This design was run with modified .lib files in place of the original ASAP7 PDK's. Gate delays, capacitances and power were changed (see the excerpt below), so these are not the results of the original ASAP7. The PDK's .lef, .gds and wire RC files are unchanged.

**src/rtl/display_pkg.sv**
```systemverilog
// rtl/display_pkg.sv - shared constants and types for the display datapath
package display_pkg;

    localparam int BCD_W          = 4;
    localparam int DIGITS_DEFAULT = 4;
    localparam logic [BCD_W-1:0] BLANK_CODE = 4'hF;

    typedef enum logic [0:0] {
        IDLE = 1'b0,
        CONV = 1'b1
    } state_e;

endpackage

```
**src/rtl/bcd_digit_adj3.sv**
```systemverilog
// rtl/bcd_digit_adj3.sv - double-dabble digit correction: add 3 when digit >= 5
module bcd_digit_adj3
    import display_pkg::*;
(
    input  logic [BCD_W-1:0] d,
    output logic [BCD_W-1:0] q
);

    assign q = (d >= BCD_W'(5)) ? d + BCD_W'(3) : d;

endmodule

```
**src/rtl/bin2bcd_seq.sv**
```systemverilog
// rtl/bin2bcd_seq.sv - sequential binary-to-BCD converter, one input bit per clock
// Optional leading-zero blanking: define BIN2BCD_LEADING_BLANK_EN.
module bin2bcd_seq
    import display_pkg::*;
#(
    parameter int IN_WIDTH = 32,
    parameter int DIGITS   = DIGITS_DEFAULT
) (
    input  logic                      clk,
    input  logic                      rst_n,
    input  logic                      start,
    input  logic [IN_WIDTH-1:0]       value,
    output logic                      busy,
    output logic                      done,
    output logic [BCD_W*DIGITS-1:0]   bcd,
    output logic                      overflow
);

    localparam int BW = BCD_W * DIGITS;
    localparam int CW = $clog2(IN_WIDTH + 1);
    localparam logic [CW-1:0] LAST_CNT = CW'(IN_WIDTH - 1);

    localparam logic [0:0] S_IDLE = IDLE;
    localparam logic [0:0] S_CONV = CONV;

    logic [0:0]          state;
    logic [IN_WIDTH-1:0] shreg;
    logic [BW-1:0]       work;
    logic [BW-1:0]       adj;
    logic [BW-1:0]       nxt_work;
    logic [BW-1:0]       result;
    logic                ovf_sticky;
    logic                nxt_ovf;
    logic [CW-1:0]       cnt;

    for (genvar i = 0; i < DIGITS; i++) begin : g_adj
        bcd_digit_adj3 u_adj (
            .d (work[BCD_W*i +: BCD_W]),
            .q (adj[BCD_W*i +: BCD_W])
        );
    end

    // Anything shifted out of the top digit means the value did not fit.
    assign nxt_work = {adj[BW-2:0], shreg[IN_WIDTH-1]};
    assign nxt_ovf  = ovf_sticky | adj[BW-1];

`ifdef BIN2BCD_LEADING_BLANK_EN
    logic leading;

    always_comb begin
        result  = nxt_work;
        leading = 1'b1;
        for (int i = DIGITS - 1; i >= 1; i--) begin
            if (leading && (nxt_work[BCD_W*i +: BCD_W] == '0)) begin
                result[BCD_W*i +: BCD_W] = BLANK_CODE;
            end else begin
                leading = 1'b0;
            end
        end
    end
`else
    assign result = nxt_work;
`endif

    always_ff @(posedge clk or negedge rst_n) begin
        if (!rst_n) begin
            state      <= S_IDLE;
            shreg      <= '0;
            work       <= '0;
            ovf_sticky <= 1'b0;
            cnt        <= '0;
            busy       <= 1'b0;
            done       <= 1'b0;
            bcd        <= '0;
            overflow   <= 1'b0;
        end else begin
            done <= 1'b0;
            case (state)
                S_IDLE: begin
                    if (start) begin
                        shreg      <= value;
                        work       <= '0;
                        ovf_sticky <= 1'b0;
                        cnt        <= '0;
                        busy       <= 1'b1;
                        state      <= S_CONV;
                    end
                end
                S_CONV: begin
                    shreg      <= {shreg[IN_WIDTH-2:0], 1'b0};
                    work       <= nxt_work;
                    ovf_sticky <= nxt_ovf;
                    cnt        <= cnt + CW'(1);
                    // Publish on the final shift so the display updates exactly once.
                    if (cnt == LAST_CNT) begin
                        bcd      <= result;
                        overflow <= nxt_ovf;
                        done     <= 1'b1;
                        busy     <= 1'b0;
                        state    <= S_IDLE;
                    end
                end
                default: state <= S_IDLE;
            endcase
        end
    end

endmodule

```
**config.mk**
```make
export PLATFORM = asap7
export DESIGN_NAME = bin2bcd_seq
export DESIGN_NICKNAME = d
export VERILOG_FILES = /design/src/rtl/display_pkg.sv /design/src/rtl/bcd_digit_adj3.sv /design/src/rtl/bin2bcd_seq.sv
export SDC_FILE = /design/constraint.sdc
export NUM_CORES = 1
export LEC_CHECK = 0
export ABC_AREA = 1
export BUFFER_PORTS_ARGS = -buffer_cell BUFx2_ASAP7_75t_R
export CAP_MARGIN = 30
export CORE_ASPECT_RATIO = 0.6
export CORE_MARGIN = 1
export CORE_UTILIZATION = 51
export CORNER = TC
export DETAILED_ROUTE_END_ITERATION = 8
export GPL_ROUTABILITY_DRIVEN = 0
export PLACE_DENSITY = 0.73
export SKIP_CTS_REPAIR_TIMING = 1
export SYNTH_ARGS = -nofsm -noshare
export SYNTH_HDL_FRONTEND = slang
export SYNTH_SLANG_ARGS = --single-unit
export TC_NLDM_LIB_FILES = /design/modified/asap7sc7p5t_AO_RVT_TT_nldm_211120.lib /design/modified/asap7sc7p5t_INVBUF_RVT_TT_nldm_220122.lib /design/modified/asap7sc7p5t_OA_RVT_TT_nldm_211120.lib /design/modified/asap7sc7p5t_SIMPLE_RVT_TT_nldm_211120.lib /design/modified/asap7sc7p5t_SEQ_RVT_TT_nldm_220123.lib
```
**constraint.sdc**
```tcl
# times in ps, capacitances in fF
create_clock -name clk -period 140 [get_ports clk]
set_input_delay 7 -clock clk [delete_from_list [all_inputs] [get_ports clk]]
set_output_delay 7 -clock clk [all_outputs]
set_load 10 [all_outputs]
```
**asap7_excerpts/config.mk**
```make
# Excerpt of asap7/config.mk
# The design's config.mk overrides what is set with ?=.
export DONT_USE_CELLS          = *x1p*_ASAP7* *xp*_ASAP7*
export DONT_USE_CELLS          += SDF* ICG*
export PLACE_DENSITY ?= 0.60
export MIN_ROUTING_LAYER       ?= M2
export MIN_CLK_ROUTING_LAYER   ?= M4
export MAX_ROUTING_LAYER       ?= M7
```
**asap7_excerpts/tech.lef**
```lef
# Excerpt of asap7/lef/asap7_tech_1x_201209.lef
LAYER M2
  TYPE ROUTING ;
  DIRECTION HORIZONTAL ;
  WIDTH 0.018 ;
  PITCH 0.045 0.036 ;
END M2
LAYER M3
  TYPE ROUTING ;
  DIRECTION VERTICAL ;
  PITCH 0.036 ;
  WIDTH 0.018 ;
END M3
LAYER M4
  TYPE ROUTING ;
  DIRECTION HORIZONTAL ;
  PITCH 0.048 ;
  WIDTH 0.024 ;
END M4
LAYER M5
  TYPE ROUTING ;
  DIRECTION VERTICAL ;
  PITCH 0.048 ;
  WIDTH 0.024 ;
END M5
LAYER M6
  TYPE ROUTING ;
  DIRECTION HORIZONTAL ;
  PITCH 0.064 ;
  WIDTH 0.032 ;
END M6
LAYER M7
  TYPE ROUTING ;
  DIRECTION VERTICAL ;
  PITCH 0.064 ;
  WIDTH 0.032 ;
  TYPE ROUTING ;
  DIRECTION VERTICAL ;
END M7
# Excerpt of asap7/lef/asap7sc7p5t_28_R_1x_220121a.lef
SITE asap7sc7p5t
  CLASS CORE ;
  SIZE 0.054 BY 0.270 ;
END asap7sc7p5t
```
**asap7_excerpts/setRC.tcl**
```tcl
# Excerpt of asap7/setRC.tcl
# Resistance in kohm and capacitance in fF, per um of wire. Final timing uses extracted values instead.
set_layer_rc -layer M2 -resistance 4.62311E-02 -capacitance 1.84542E-01
set_layer_rc -layer M3 -resistance 3.63251E-02 -capacitance 1.53955E-01
set_layer_rc -layer M4 -resistance 2.03083E-02 -capacitance 1.89434E-01
set_layer_rc -layer M5 -resistance 1.93005E-02 -capacitance 1.71593E-01
set_layer_rc -layer M6 -resistance 1.18619E-02 -capacitance 1.76146E-01
set_layer_rc -layer M7 -resistance 1.25311E-02 -capacitance 1.47030E-01
set_wire_rc -signal -resistance 3.23151E-02 -capacitance 1.73323E-01
set_wire_rc -clock -resistance 5.13971E-02 -capacitance 1.44549E-01
```
**asap7_excerpts/modified/cells.lib**
```liberty
/* modified .lib: these are not the original PDK's values */
/* An excerpt, not the whole library; the values are the modified ones that the flow read. Cells:
   for some kinds of gate, the type with the most total area after synthesis of run 1. It also
   covers part of the worst setup path after synthesis of run 1. Some of that path's arcs have their
   delay table, with only the index points near the path's slews and loads. The other tables are
   samples, cut to their first index points. All files have the units and conditions of the first.
   Other cells, attributes and tables are omitted. */
/* /design/modified/asap7sc7p5t_AO_RVT_TT_nldm_211120.lib (modified) */
library (asap7sc7p5t_AO_RVT_TT_nldm_211120) {
  delay_model : table_lookup;
  capacitive_load_unit (1,ff);
  leakage_power_unit : "1pW";
  time_unit : "1ps";
  voltage_unit : "1V";
  nom_voltage : 0.7;
  lu_table_template (delay_template_7x7_x1) {
    variable_1 : input_net_transition;
    variable_2 : total_output_net_capacitance;
  }
  cell (AO221x1_ASAP7_75t_R) {
    area : 0.1458;
    leakage_power () {
      value : 188.033;
    }
    pin (Y) {
      direction : output;
      function : "(A1 * A2) + (B1 * B2) + (C)";
      timing () {
        related_pin : "A1";
        timing_sense : positive_unate;
        timing_type : combinational;
        cell_rise (delay_template_7x7_x1) {
          index_1 ("5, 10");
          index_2 ("0.72, 1.44, 2.88");
          values ( \
            "15.4868, 17.7884, 21.7346", \
            "16.3583, 18.6578, 22.6037" \
          );
        }
      }
    }
    pin (A1) {
      direction : input;
      capacitance : 0.537977;
      rise_capacitance : 0.53001;
      fall_capacitance : 0.537977;
    }
    pin (A2) {
      direction : input;
      capacitance : 0.498871;
      rise_capacitance : 0.496347;
      fall_capacitance : 0.498871;
    }
    pin (B1) {
      direction : input;
      capacitance : 0.590333;
      rise_capacitance : 0.590115;
      fall_capacitance : 0.590333;
    }
    pin (B2) {
      direction : input;
      capacitance : 0.552848;
      rise_capacitance : 0.552848;
      fall_capacitance : 0.546522;
    }
    pin (C) {
      direction : input;
      capacitance : 0.54909;
      rise_capacitance : 0.541787;
      fall_capacitance : 0.54909;
    }
  }
}
/* /design/modified/asap7sc7p5t_INVBUF_RVT_TT_nldm_220122.lib (modified) */
library (asap7sc7p5t_INVBUF_RVT_TT_nldm_211120) {
  lu_table_template (delay_template_7x7_x1) {
    variable_1 : input_net_transition;
    variable_2 : total_output_net_capacitance;
  }
  cell (BUFx2_ASAP7_75t_R) {
    area : 0.0729;
    leakage_power () {
      value : 166.44;
    }
    pin (Y) {
      direction : output;
      function : "A";
    }
    pin (A) {
      direction : input;
      capacitance : 0.502222;
      rise_capacitance : 0.502222;
      fall_capacitance : 0.502176;
    }
  }
  cell (BUFx6f_ASAP7_75t_R) {
    area : 0.1458;
    pin (Y) {
      direction : output;
      function : "A";
      timing () {
        related_pin : "A";
        timing_sense : positive_unate;
        timing_type : combinational;
        cell_rise (delay_template_7x7_x1) {
          index_1 ("10, 20, 40");
          index_2 ("5.76, 11.52");
          values ( \
            "17.7062, 21.7093", \
            "20.8043, 24.7907", \
            "25.5593, 29.5895" \
          );
        }
      }
    }
    pin (A) {
      direction : input;
      capacitance : 1.1307;
      rise_capacitance : 1.12959;
      fall_capacitance : 1.1307;
    }
  }
  cell (INVx1_ASAP7_75t_R) {
    area : 0.04374;
    leakage_power () {
      value : 84.9236;
    }
    pin (Y) {
      direction : output;
      function : "!A";
      timing () {
        related_pin : "A";
        timing_sense : negative_unate;
        timing_type : combinational;
        cell_rise (delay_template_7x7_x1) {
          index_1 ("5, 10, 20");
          index_2 ("0.72, 1.44, 2.88");
          values ( \
            "6.00922, 8.56189, 13.5507", \
            "7.56844, 10.1058, 15.0622", \
            "10.0861, 13.2837, 18.4132" \
          );
        }
      }
    }
    pin (A) {
      direction : input;
      capacitance : 0.650924;
      rise_capacitance : 0.650924;
      fall_capacitance : 0.650629;
    }
  }
}
/* /design/modified/asap7sc7p5t_OA_RVT_TT_nldm_211120.lib (modified) */
library (asap7sc7p5t_OA_RVT_TT_nldm_211120) {
  lu_table_template (delay_template_7x7_x1) {
    variable_1 : input_net_transition;
    variable_2 : total_output_net_capacitance;
  }
  cell (OAI21x1_ASAP7_75t_R) {
    area : 0.11664;
    leakage_power () {
      value : 194.718;
    }
    pin (Y) {
      direction : output;
      function : "(!A1 * !A2) + (!B)";
      timing () {
        related_pin : "A1";
        timing_sense : negative_unate;
        timing_type : combinational;
        cell_rise (delay_template_7x7_x1) {
          index_1 ("5, 10");
          index_2 ("0.72, 1.44");
          values ( \
            "6.71554, 8.56791", \
            "7.70159, 9.57255" \
          );
        }
      }
    }
    pin (A1) {
      direction : input;
      capacitance : 1.10128;
      rise_capacitance : 1.10128;
      fall_capacitance : 1.08608;
    }
    pin (A2) {
      direction : input;
      capacitance : 0.942972;
      rise_capacitance : 0.942972;
      fall_capacitance : 0.942898;
    }
    pin (B) {
      direction : input;
      capacitance : 1.23818;
      rise_capacitance : 1.23606;
      fall_capacitance : 1.23818;
    }
  }
}
/* /design/modified/asap7sc7p5t_SIMPLE_RVT_TT_nldm_211120.lib (modified) */
library (asap7sc7p5t_SIMPLE_RVT_TT_nldm_211120) {
  lu_table_template (delay_template_7x7_x1) {
    variable_1 : input_net_transition;
    variable_2 : total_output_net_capacitance;
  }
  power_lut_template (power_template_7x7_x1) {
    variable_1 : input_transition_time;
    variable_2 : total_output_net_capacitance;
  }
  cell (NAND2x1_ASAP7_75t_R) {
    area : 0.08748;
    leakage_power () {
      value : 133.204;
    }
    pin (Y) {
      direction : output;
      function : "(!A) + (!B)";
      timing () {
        related_pin : "A";
        timing_sense : negative_unate;
        timing_type : combinational;
        cell_rise (delay_template_7x7_x1) {
          index_1 ("10, 20, 40");
          index_2 ("0.72, 1.44");
          values ( \
            "7.49735, 9.39548", \
            "9.76543, 11.6278", \
            "13.2255, 15.6986" \
          );
        }
      }
      timing () {
        related_pin : "B";
        timing_sense : negative_unate;
        timing_type : combinational;
        cell_fall (delay_template_7x7_x1) {
          index_1 ("5, 10, 20");
          index_2 ("0.72, 1.44, 2.88");
          values ( \
            "4.04383, 5.36906, 7.94914", \
            "5.04911, 6.37019, 8.93699", \
            "6.3338, 8.12746, 11.0023" \
          );
        }
      }
      internal_power () {
        related_pin : "B";
        rise_power (power_template_7x7_x1) {
          index_1 ("5, 10, 20");
          index_2 ("0.72, 1.44");
          values ( \
            "0.205529, 0.213704", \
            "0.197443, 0.203849", \
            "0.189444, 0.194318" \
          );
        }
      }
    }
    pin (A) {
      direction : input;
      capacitance : 0.782245;
      rise_capacitance : 0.782245;
      fall_capacitance : 0.753637;
    }
    pin (B) {
      direction : input;
      capacitance : 0.782361;
      rise_capacitance : 0.781186;
      fall_capacitance : 0.782361;
    }
  }
  cell (NOR2x1_ASAP7_75t_R) {
    area : 0.08748;
    leakage_power () {
      value : 172.332;
    }
    pin (Y) {
      direction : output;
      function : "(!A * !B)";
      timing () {
        related_pin : "A";
        timing_sense : negative_unate;
        timing_type : combinational;
        cell_fall (delay_template_7x7_x1) {
          index_1 ("20, 40");
          index_2 ("0.72, 1.44, 2.88");
          values ( \
            "7.92338, 9.52754, 12.3524", \
            "10.5033, 12.7541, 16.2777" \
          );
        }
      }
      internal_power () {
        related_pin : "B";
        rise_power (power_template_7x7_x1) {
          index_1 ("5, 10");
          index_2 ("0.72, 1.44, 2.88");
          values ( \
            "0.410546, 0.418592, 0.424373", \
            "0.39753, 0.40991, 0.413345" \
          );
        }
      }
    }
    pin (A) {
      direction : input;
      capacitance : 0.961306;
      rise_capacitance : 0.925193;
      fall_capacitance : 0.961306;
    }
    pin (B) {
      direction : input;
      capacitance : 0.976493;
      rise_capacitance : 0.976493;
      fall_capacitance : 0.974122;
    }
  }
  cell (TIEHIx1_ASAP7_75t_R) {
    area : 0.04374;
    leakage_power () {
      value : 0.938211;
    }
    pin (H) {
      direction : output;
      function : "1";
    }
  }
}
/* /design/modified/asap7sc7p5t_SEQ_RVT_TT_nldm_220123.lib (modified) */
library (asap7sc7p5t_SEQ_RVT_TT_nldm_220123) {
  lu_table_template (delay_template_7x7) {
    variable_1 : input_net_transition;
    variable_2 : total_output_net_capacitance;
  }
  power_lut_template (passive_power_template_7x1) {
    variable_1 : input_transition_time;
  }
  cell (DFFASRHQNx1_ASAP7_75t_R) {
    area : 0.37908;
    leakage_power () {
      value : 675.219;
    }
    pin (QN) {
      direction : output;
      function : "IQN";
      timing () {
        related_pin : "CLK";
        timing_sense : non_unate;
        timing_type : rising_edge;
        cell_rise (delay_template_7x7) {
          index_1 ("5, 10, 20");
          index_2 ("2.88, 5.76, 11.52");
          values ( \
            "36.4009, 44.3009, 57.8967", \
            "37.369, 45.2695, 58.8655", \
            "39.2526, 47.1503, 60.7578" \
          );
        }
      }
    }
    pin (CLK) {
      direction : input;
      capacitance : 0.356432;
      rise_capacitance : 0.356432;
      fall_capacitance : 0.355044;
      internal_power () {
        when : "(!D * !RESETN * !SETN * !QN)";
        rise_power (passive_power_template_7x1) {
          index_1 ("5, 10");
          values ( \
            "0.424552, 0.419932" \
          );
        }
      }
    }
    pin (D) {
      direction : input;
      capacitance : 0.432493;
      rise_capacitance : 0.432493;
      fall_capacitance : 0.430241;
    }
    pin (RESETN) {
      direction : input;
      capacitance : 0.569638;
      rise_capacitance : 0.569638;
      fall_capacitance : 0.567739;
    }
    pin (SETN) {
      direction : input;
      capacitance : 0.831176;
      rise_capacitance : 0.829475;
      fall_capacitance : 0.831176;
    }
    ff (IQN,IQNN) {
      clear : "!SETN";
      clocked_on : "CLK";
      next_state : "!D";
      preset : "!RESETN";
    }
  }
}
```
(results with the modified .lib)
Cells and area after synthesis of run 1, for the excerpt's cell types:

Cells by type
* DFFASRHQNx1: number 75, area of all instances 28.431 sq um
* NAND2x1: number 98, area of all instances 8.573 sq um
* NOR2x1: number 66, area of all instances 5.774 sq um
* AO221x1: number 31, area of all instances 4.520 sq um
* INVx1: number 72, area of all instances 3.149 sq um
* OAI21x1: number 9, area of all instances 1.050 sq um
* BUFx2: number 11, area of all instances 0.802 sq um
* BUFx6f: number 3, area of all instances 0.437 sq um
* TIEHIx1: number 1, area of all instances 0.044 sq um
* other types (14): number 45, area of all instances 5.890 sq um
* all cells: number 411, area of all instances 58.670 sq um

Slew, load and delay along the worst setup path after synthesis of run 1:

No wires, ideal clock.

* path type: reg2reg
* launch clock arrival: 0.0 ps

Arc by arc
* DFFASRHQNx1: timing arc CLK->QN, edges rise->rise, input slew 0.0 ps, load 3.48 fF, arc delay 37.1 ps, output arrival 37.1 ps
* NOR2x1: timing arc A->Y, edges rise->fall, input slew 24.8 ps, load 2.56 fF, arc delay 12.6 ps, output arrival 49.7 ps
* NAND2x1: timing arc A->Y, edges fall->rise, input slew 14.6 ps, load 0.98 fF, arc delay 9.2 ps, output arrival 58.9 ps
* NOR2x1: timing arc B->Y, edges rise->fall, input slew 10.3 ps, load 4.04 fF, arc delay 11.8 ps, output arrival 70.7 ps
* NAND3x2: timing arc A->Y, edges fall->rise, input slew 19.2 ps, load 7.38 fF, arc delay 17.1 ps, output arrival 87.8 ps
* BUFx6f: timing arc A->Y, edges rise->rise, input slew 29.1 ps, load 8.27 fF, arc delay 24.7 ps, output arrival 112.5 ps
* NAND2x1: timing arc B->Y, edges rise->fall, input slew 15.8 ps, load 1.61 fF, arc delay 7.7 ps, output arrival 120.2 ps
* NAND2x2: timing arc B->Y, edges fall->rise, input slew 14.3 ps, load 0.43 fF, arc delay 5.8 ps, output arrival 126.0 ps

* arrival time: 126.0 ps
* required time: 129.7 ps
* setup slack: 3.7 ps

(results with the modified .lib)
==> results.py, run 1 <==
metrics = {
    "pwr": {
        "peakVddDrop_mv": 15.4,
        "p_per_area_nw_per_um2": 55200,
        "p_comb_share_pct": 48.9,
        "intPower_mw": 2.82,
        "p_sw_mw": 1.51,
        "pwr-share-seq_pct": 41.3,
        "clkPwrFrac_pct": 9.8,
        "switching_share_pct": 34.9,
        "power.leakage_nw": 89.9,
    },
    "min_path": {
        "hold_path.class": "primary input to flop",
        "hold_start": "start",
        "hold_end": "shreg[2]$_DFFE_PN0P_",
        "holdPathStages": 4,
    },
    "global_route": {
        "grt_remaining_overflow": 0,
        "grt_max_degree": 32,
        "grt_use_total_pct": 7.93,
        "grt_first_pass_wirelength_um": 1680,
        "grt_pass1_vias": 3670,
    },
    "sta": {
        "fin_skew_ps": 3.55,
        "min_period_ps": 137,
        "setup_viol": 0,
        "whs_ps": 5.80,
        "worst_pin_slew_ps": 51.6,
        "final_max_slew_viol_count": 0,
        "slew-limit-headroom_pct": 83.9,
        "period_share_pct": 98.0,
        "fmax_mhz": 7290,
        "hold_viol": 0,
    },
    "route": {
        "drt-total-wl_um": 1160,
        "via_per_inst": 6.07,
        "drc": 0,
        "drt_iter0_drc": 94,
        "ant_nets": 0,
        "num_vias": 4356,
        "wire_per_inst_um": 1.62,
        "firstDrtPassIters": 5,
    },
    "die": {
        "ioPinCount": 54,
        "die_w_um": 15.8,
        "dieArea_sq_um": 163,
        "die_h_um": 10.3,
        "num_rows": 30,
        "start_util_pct": 52.6,
        "design.core.area_sq_um": 112,
    },
    "clocking": {
        "clockBufferDepth": 2,
        "cts_sinks": 75,
        "cts_tree": "built",
        "cts_buffers": 9,
        "clkTransAtPathRegs_ps": 20,
        "clock_latency_ps": 58,
        "clock-root-buffer": "BUFx4",
        "htreeDepth": 3,
    },
    "logic_synthesis": {
        "synthCells": 411,
        "synth_seq_cells": 75,
        "synth_common_cells": "98 x NAND2x1, 75 x DFFASRHQNx1, 72 x INVx1",
        "ys.warnings.count": 1,
        "yosysSeqAreaShare_pct": 48.5,
        "yosysMostFrequentCell": "NAND2x1",
        "yosys.area.top_type_share_pct": 48.5,
        "async_flop_share_pct": 100,
        "synth_cell_types": 23,
        "yosys.area.top_type": "DFFASRHQNx1",
        "synth_ff_type": "DFFASRHQNx1",
        "syn_area_sq_um": 58.7,
        "synth_area_per_cell_sq_um": 0.143,
        "synth.area.top_cells": "DFFASRHQNx1 48%, NAND2x1 15%, NOR2x1 9.8%",
    },
    "finish": {
        "layout.cells.non_filler": 718,
        "layout.nets": 688,
        "seqCellArea_sq_um": 28.4,
        "design_area_sq_um": 78.6,
        "fill_cells": 588,
        "drive_above_1_share_pct": 32.1,
        "postLayoutCoreUtil_pct": 70.4,
        "diodes": 0,
        "multiInputGateArea_sq_um": 24.5,
        "syn2layout_area_growth_pct": 33.9,
    },
    "critical_path": {
        "worstSetupPathType": "flop to flop",
        "crit_start": "state$_DFF_PN0_",
        "rr_startpoint": "state$_DFF_PN0_",
        "r2r_cells": 5,
        "critPathMaxFanout": 19,
        "rr_endpoint": "shreg[17]$_DFFE_PN0P_",
        "end_kind": "flop",
        "cp.required_ps": 195,
        "r2r_setup_slack_ps": 3,
        "crit_path_start_kind": "flop",
        "cp.arrival_ps": 192,
    },
    "placed_design": {
        "placed_cells": 596,
        "post-dp-hpwl_um": 741,
        "numPortBuffers": 53,
        "place_area_sq_um": 67.3,
    },
    "status": {
        "outcome": "finished clean",
    },
    "flow_run": {
        "maxCapViolations": 0,
    },
}
==> sequential cells by signal (all words and copies together), names as in the netlist <==
register and cells:
overflow 1, shreg 32, cnt 6, ovf_sticky 1, done 1, state 1
busy 1, bcd 16, work 16
==> logic make-up (layout without fill, tap and decap cells) <==
family / Yosys count / count (layout) / synth area share [%]
AOI/OAI and AO/OA: 64 / 64 / 14.1
and+or+nand+nor: 175 / 175 / 27.6
DFF: 75 / 75 / 48.5
other: 1 / 75 / 0.0746
buffers and inverters: 96 / 269 / 9.77
==> routing by layer <==
layer	vias up	track usage [%]	wire length, um
M1	1687	-	-
M2	2346	19.5	444
M3	271	13.9	554
M4	52	3.22	116
M5	0	2.64	47
M6	0	0	0
M7	-	0	0
==> layout by cell type (no fill, tap or decap), types with 3 or more instances in the layout <==
master / count
INVx2: 8
OAI21x1: 9
BUFx2: 135
NOR2x1: 66
AO21x1: 6
TIEHIx1: 75
AO221x1: 31
NAND3x1: 3
INVx3: 3
INVx1: 67
NOR3x1: 4
DFFASRHQNx1: 75
BUFx3: 14
AOI21x1: 9
BUFx6f: 31
AO22x1: 4
BUFx4: 9
NAND2x1: 98
OA21x2: 3
==> critical path, stage by stage, from the launching register on <==
cell and delay [ps]:
DFFASRHQNx1 41, BUFx3 23, NAND2x2 10, INVx3 10, BUFx6f 22, AO221x1 20
==> metrics by stage <==
stage                     worst slack [ps]  total power [mW]  TNS, ps
after floorplan                       3.73              3.50        0
after global placement                8.29              3.70        0
after detailed placement              5.03              3.73        0
after CTS                            -7.97              4.13    -98.2
after global routing                 -1.86              4.46    -2.76
final                                 2.81              4.33        0
==> power groups by stage <==
stage	combinational, mW	sequential [mW]	clock, mW
after floorplan	1.75	1.75	0
after global placement	1.90	1.81	0
after detailed placement	1.92	1.81	0
after CTS	1.92	1.78	0.427
after global routing	2.21	1.81	0.445
final	2.12	1.79	0.424
==> worst max path at each step <==
| stage | end | slack, ps | depth (start not counted) |
|---|---|---|---|
| after global routing | bcd[15] | -2 | 2 |
| after floorplan | bcd[8]$_DFFE_PN0P_ | 4 | 7 |
| after detailed placement | shreg[21]$_DFFE_PN0P_ | 5 | 5 |
| after CTS | busy | -8 | 2 |
| final | shreg[17]$_DFFE_PN0P_ | 3 | 5 |
| after global placement | shreg[20]$_DFFE_PN0P_ | 8 | 5 |
==> layout make-up <==
cell class,instances,share of cell area (%)
tie cells,75,4.18
multi-input cells,239,31.1
repair buffers,178,19.5
clock buffers,13,2.13
well taps,60,2.23
clock inverters,3,0.167
inverters,75,4.43
flip-flops and latches,75,36.2
No activity file was read; power rests on OpenSTA's default activity.
==> run 2, diff against run 1 <==
==> constraint.sdc (replaced) <==
# times in ps, capacitances in fF
create_clock -name clk -period 140 [get_ports clk]
set_input_delay 14 -clock clk [delete_from_list [all_inputs] [get_ports clk]]
set_output_delay 14 -clock clk [all_outputs]
set_load 10 [all_outputs]
(results with the modified .lib)
==> results.py, run 2 (synthesis gave the netlist of run 1 again) <==
metrics = {
    "placed_design": {
        "post-dp-hpwl_um": 727,
        "placed_cells": 593,
        "numPortBuffers": 53,
    },
    "die": {
        "design.core.area_sq_um": 112,
        "start_util_pct": 52.6,
        "num_rows": 30,
        "ioPinCount": 54,
        "die_h_um": 10.3,
        "dieArea_sq_um": 163,
        "die_w_um": 15.8,
    },
    "finish": {
        "layout.cells.non_filler": 698,
        "seqCellArea_sq_um": 28.4,
        "top_register": "shreg",
        "diodes": 0,
        "syn2layout_area_growth_pct": 31.9,
        "reg_top3": "shreg (32), bcd (16), work (16)",
        "largest_register_ffs": 32,
        "layout.nets": 669,
        "drive_above_1_share_pct": 32.1,
        "fill_cells": 608,
        "multiInputGateArea_sq_um": 24.8,
        "final_cell_mix": "102 x BUFx2, 98 x NAND2x1, 75 x DFFASRHQNx1, 75 x TIEHIx1, 66 x NOR2x1",
        "final_common_cell": "BUFx2",
    },
    "global_route": {
        "grt_max_degree": 32,
        "grt_first_pass_wirelength_um": 1660,
        "grt_pass1_vias": 3567,
        "grt_remaining_overflow": 0,
        "grt_use_total_pct": 7.83,
    },
    "sta": {
        "period_share_pct": 99.6,
        "final_max_slew_viol_count": 0,
        "whs_ps": 0.251,
        "setup_viol": 0,
        "hold_viol": 0,
        "rsz0062_at_grt": "yes",
        "fin_skew_ps": 3.34,
        "worst_pin_slew_ps": 64.4,
        "fmax_mhz": 7170,
        "min_period_ps": 139,
        "slew-limit-headroom_pct": 79.9,
    },
    "min_path": {
        "hold_path.class": "primary input to asynchronous set/reset pin",
    },
    "route": {
        "drc": 0,
        "ant_nets": 0,
        "num_vias": 4204,
        "firstDrtPassIters": 4,
        "wirelength_m2_um": 444,
        "drt_iter0_drc": 73,
        "top_layer": "M5",
        "via_per_inst": 6.02,
        "wire_per_inst_um": 1.59,
        "wl_m4_um": 100,
        "drt-total-wl_um": 1110,
        "wl_m3_um": 529,
    },
    "flow_run": {
        "maxCapViolations": 0,
    },
    "clocking": {
        "clock-root-buffer": "BUFx4",
        "clockBufferDepth": 2,
        "clock_latency_ps": 57,
        "cts_buffers": 9,
        "htreeDepth": 3,
        "cts_sinks": 75,
        "cts_tree": "built",
        "clkTransAtPathRegs_ps": 20,
    },
    "pwr": {
        "peakVddDrop_mv": 13.5,
        "power.leakage_nw": 89.2,
        "p_per_area_nw_per_um2": 56500,
    },
    "status": {
        "outcome": "finished clean",
    },
    "critical_path": {
        "cp.arrival_ps": 186,
        "rr_startpoint": "state$_DFF_PN0_",
        "cp.required_ps": 187,
        "r2r_cells": 4,
        "crit_path_start_kind": "flop",
        "r2r_setup_slack_ps": 0.5,
        "rr_endpoint": "shreg[20]$_DFFE_PN0P_",
        "critPathMaxFanout": 31,
        "end_kind": "flop",
        "worstSetupPathType": "flop to flop",
    },
}
==> run 2: cell types whose count changed in the layout (fill, tap and decap cells not counted) <==
cell,previous run,this run
BUFx10,1,0
BUFx16f,1,0
BUFx2,135,102
BUFx3,14,26
BUFx6f,31,32
INVx1,67,53
INVx2,8,22
INVx3,3,4
NAND3x2,1,2
==> run 2: cell type report <==
type	instances	area share, %
Tap cell	60	2.26
Multi-Input combinational cell	240	32.0
Inverter	75	4.73
Clock buffer	11	1.56
Clock inverter	4	0.301
Sequential cell	75	36.7
Timing Repair Buffer	158	18.2
Tie cell	75	4.24
==> run 2: worst max-delay path: stages, from the launching register on <==
cell and delay (ps):
DFFASRHQNx1 44, BUFx6f 22, BUFx6f 30, NOR2x1 11
AO221x1 12
==> run 2: per-stage QoR <==
stage	cell area (sq um)	util (%)	power (mW)	setup WS, ps	setup TNS (ps)
2_1_floorplan	61.9	-	3.50	3.73	0
3_3_place_gp	67.1	60.2	3.70	10.7	0
3_5_place_dp	67.1	60.2	3.73	7.94	0
4_1_cts	68.6	61.5	4.07	-15.0	-224
5_1_grt	77.4	69.4	4.51	-4.80	-55.5
6_report	77.4	69.4	4.37	0.548	0
==> run 2: worst max-delay path by stage <==
stage                                   from                    end  slack (ps)
after global placement       state$_DFF_PN0_     bcd[8]$_DFFE_PN0P_          11
after global routing      bcd[1]$_DFFE_PN0P_                 bcd[1]          -5
after floorplan           cnt[0]$_DFFE_PN0P_     bcd[8]$_DFFE_PN0P_           4
after CTS                 bcd[0]$_DFFE_PN0P_                 bcd[0]         -15
after detailed placement     state$_DFF_PN0_     bcd[8]$_DFFE_PN0P_           8
final                        state$_DFF_PN0_  shreg[20]$_DFFE_PN0P_         0.5
==> run 2: per-layer routing <==
layer  up-vias  global-route usage [%]
M1        1649                       -
M2        2317                    19.2
M3         199                    13.9
M4          39                    3.42
M5           0                    2.29
M6           0                       0
M7           -                       0
==> run 2: power breakdown <==
group          switching (mW)  internal (mW)
Combinational            1.11           1.11
Sequential              0.249           1.55
Clock                   0.188          0.170
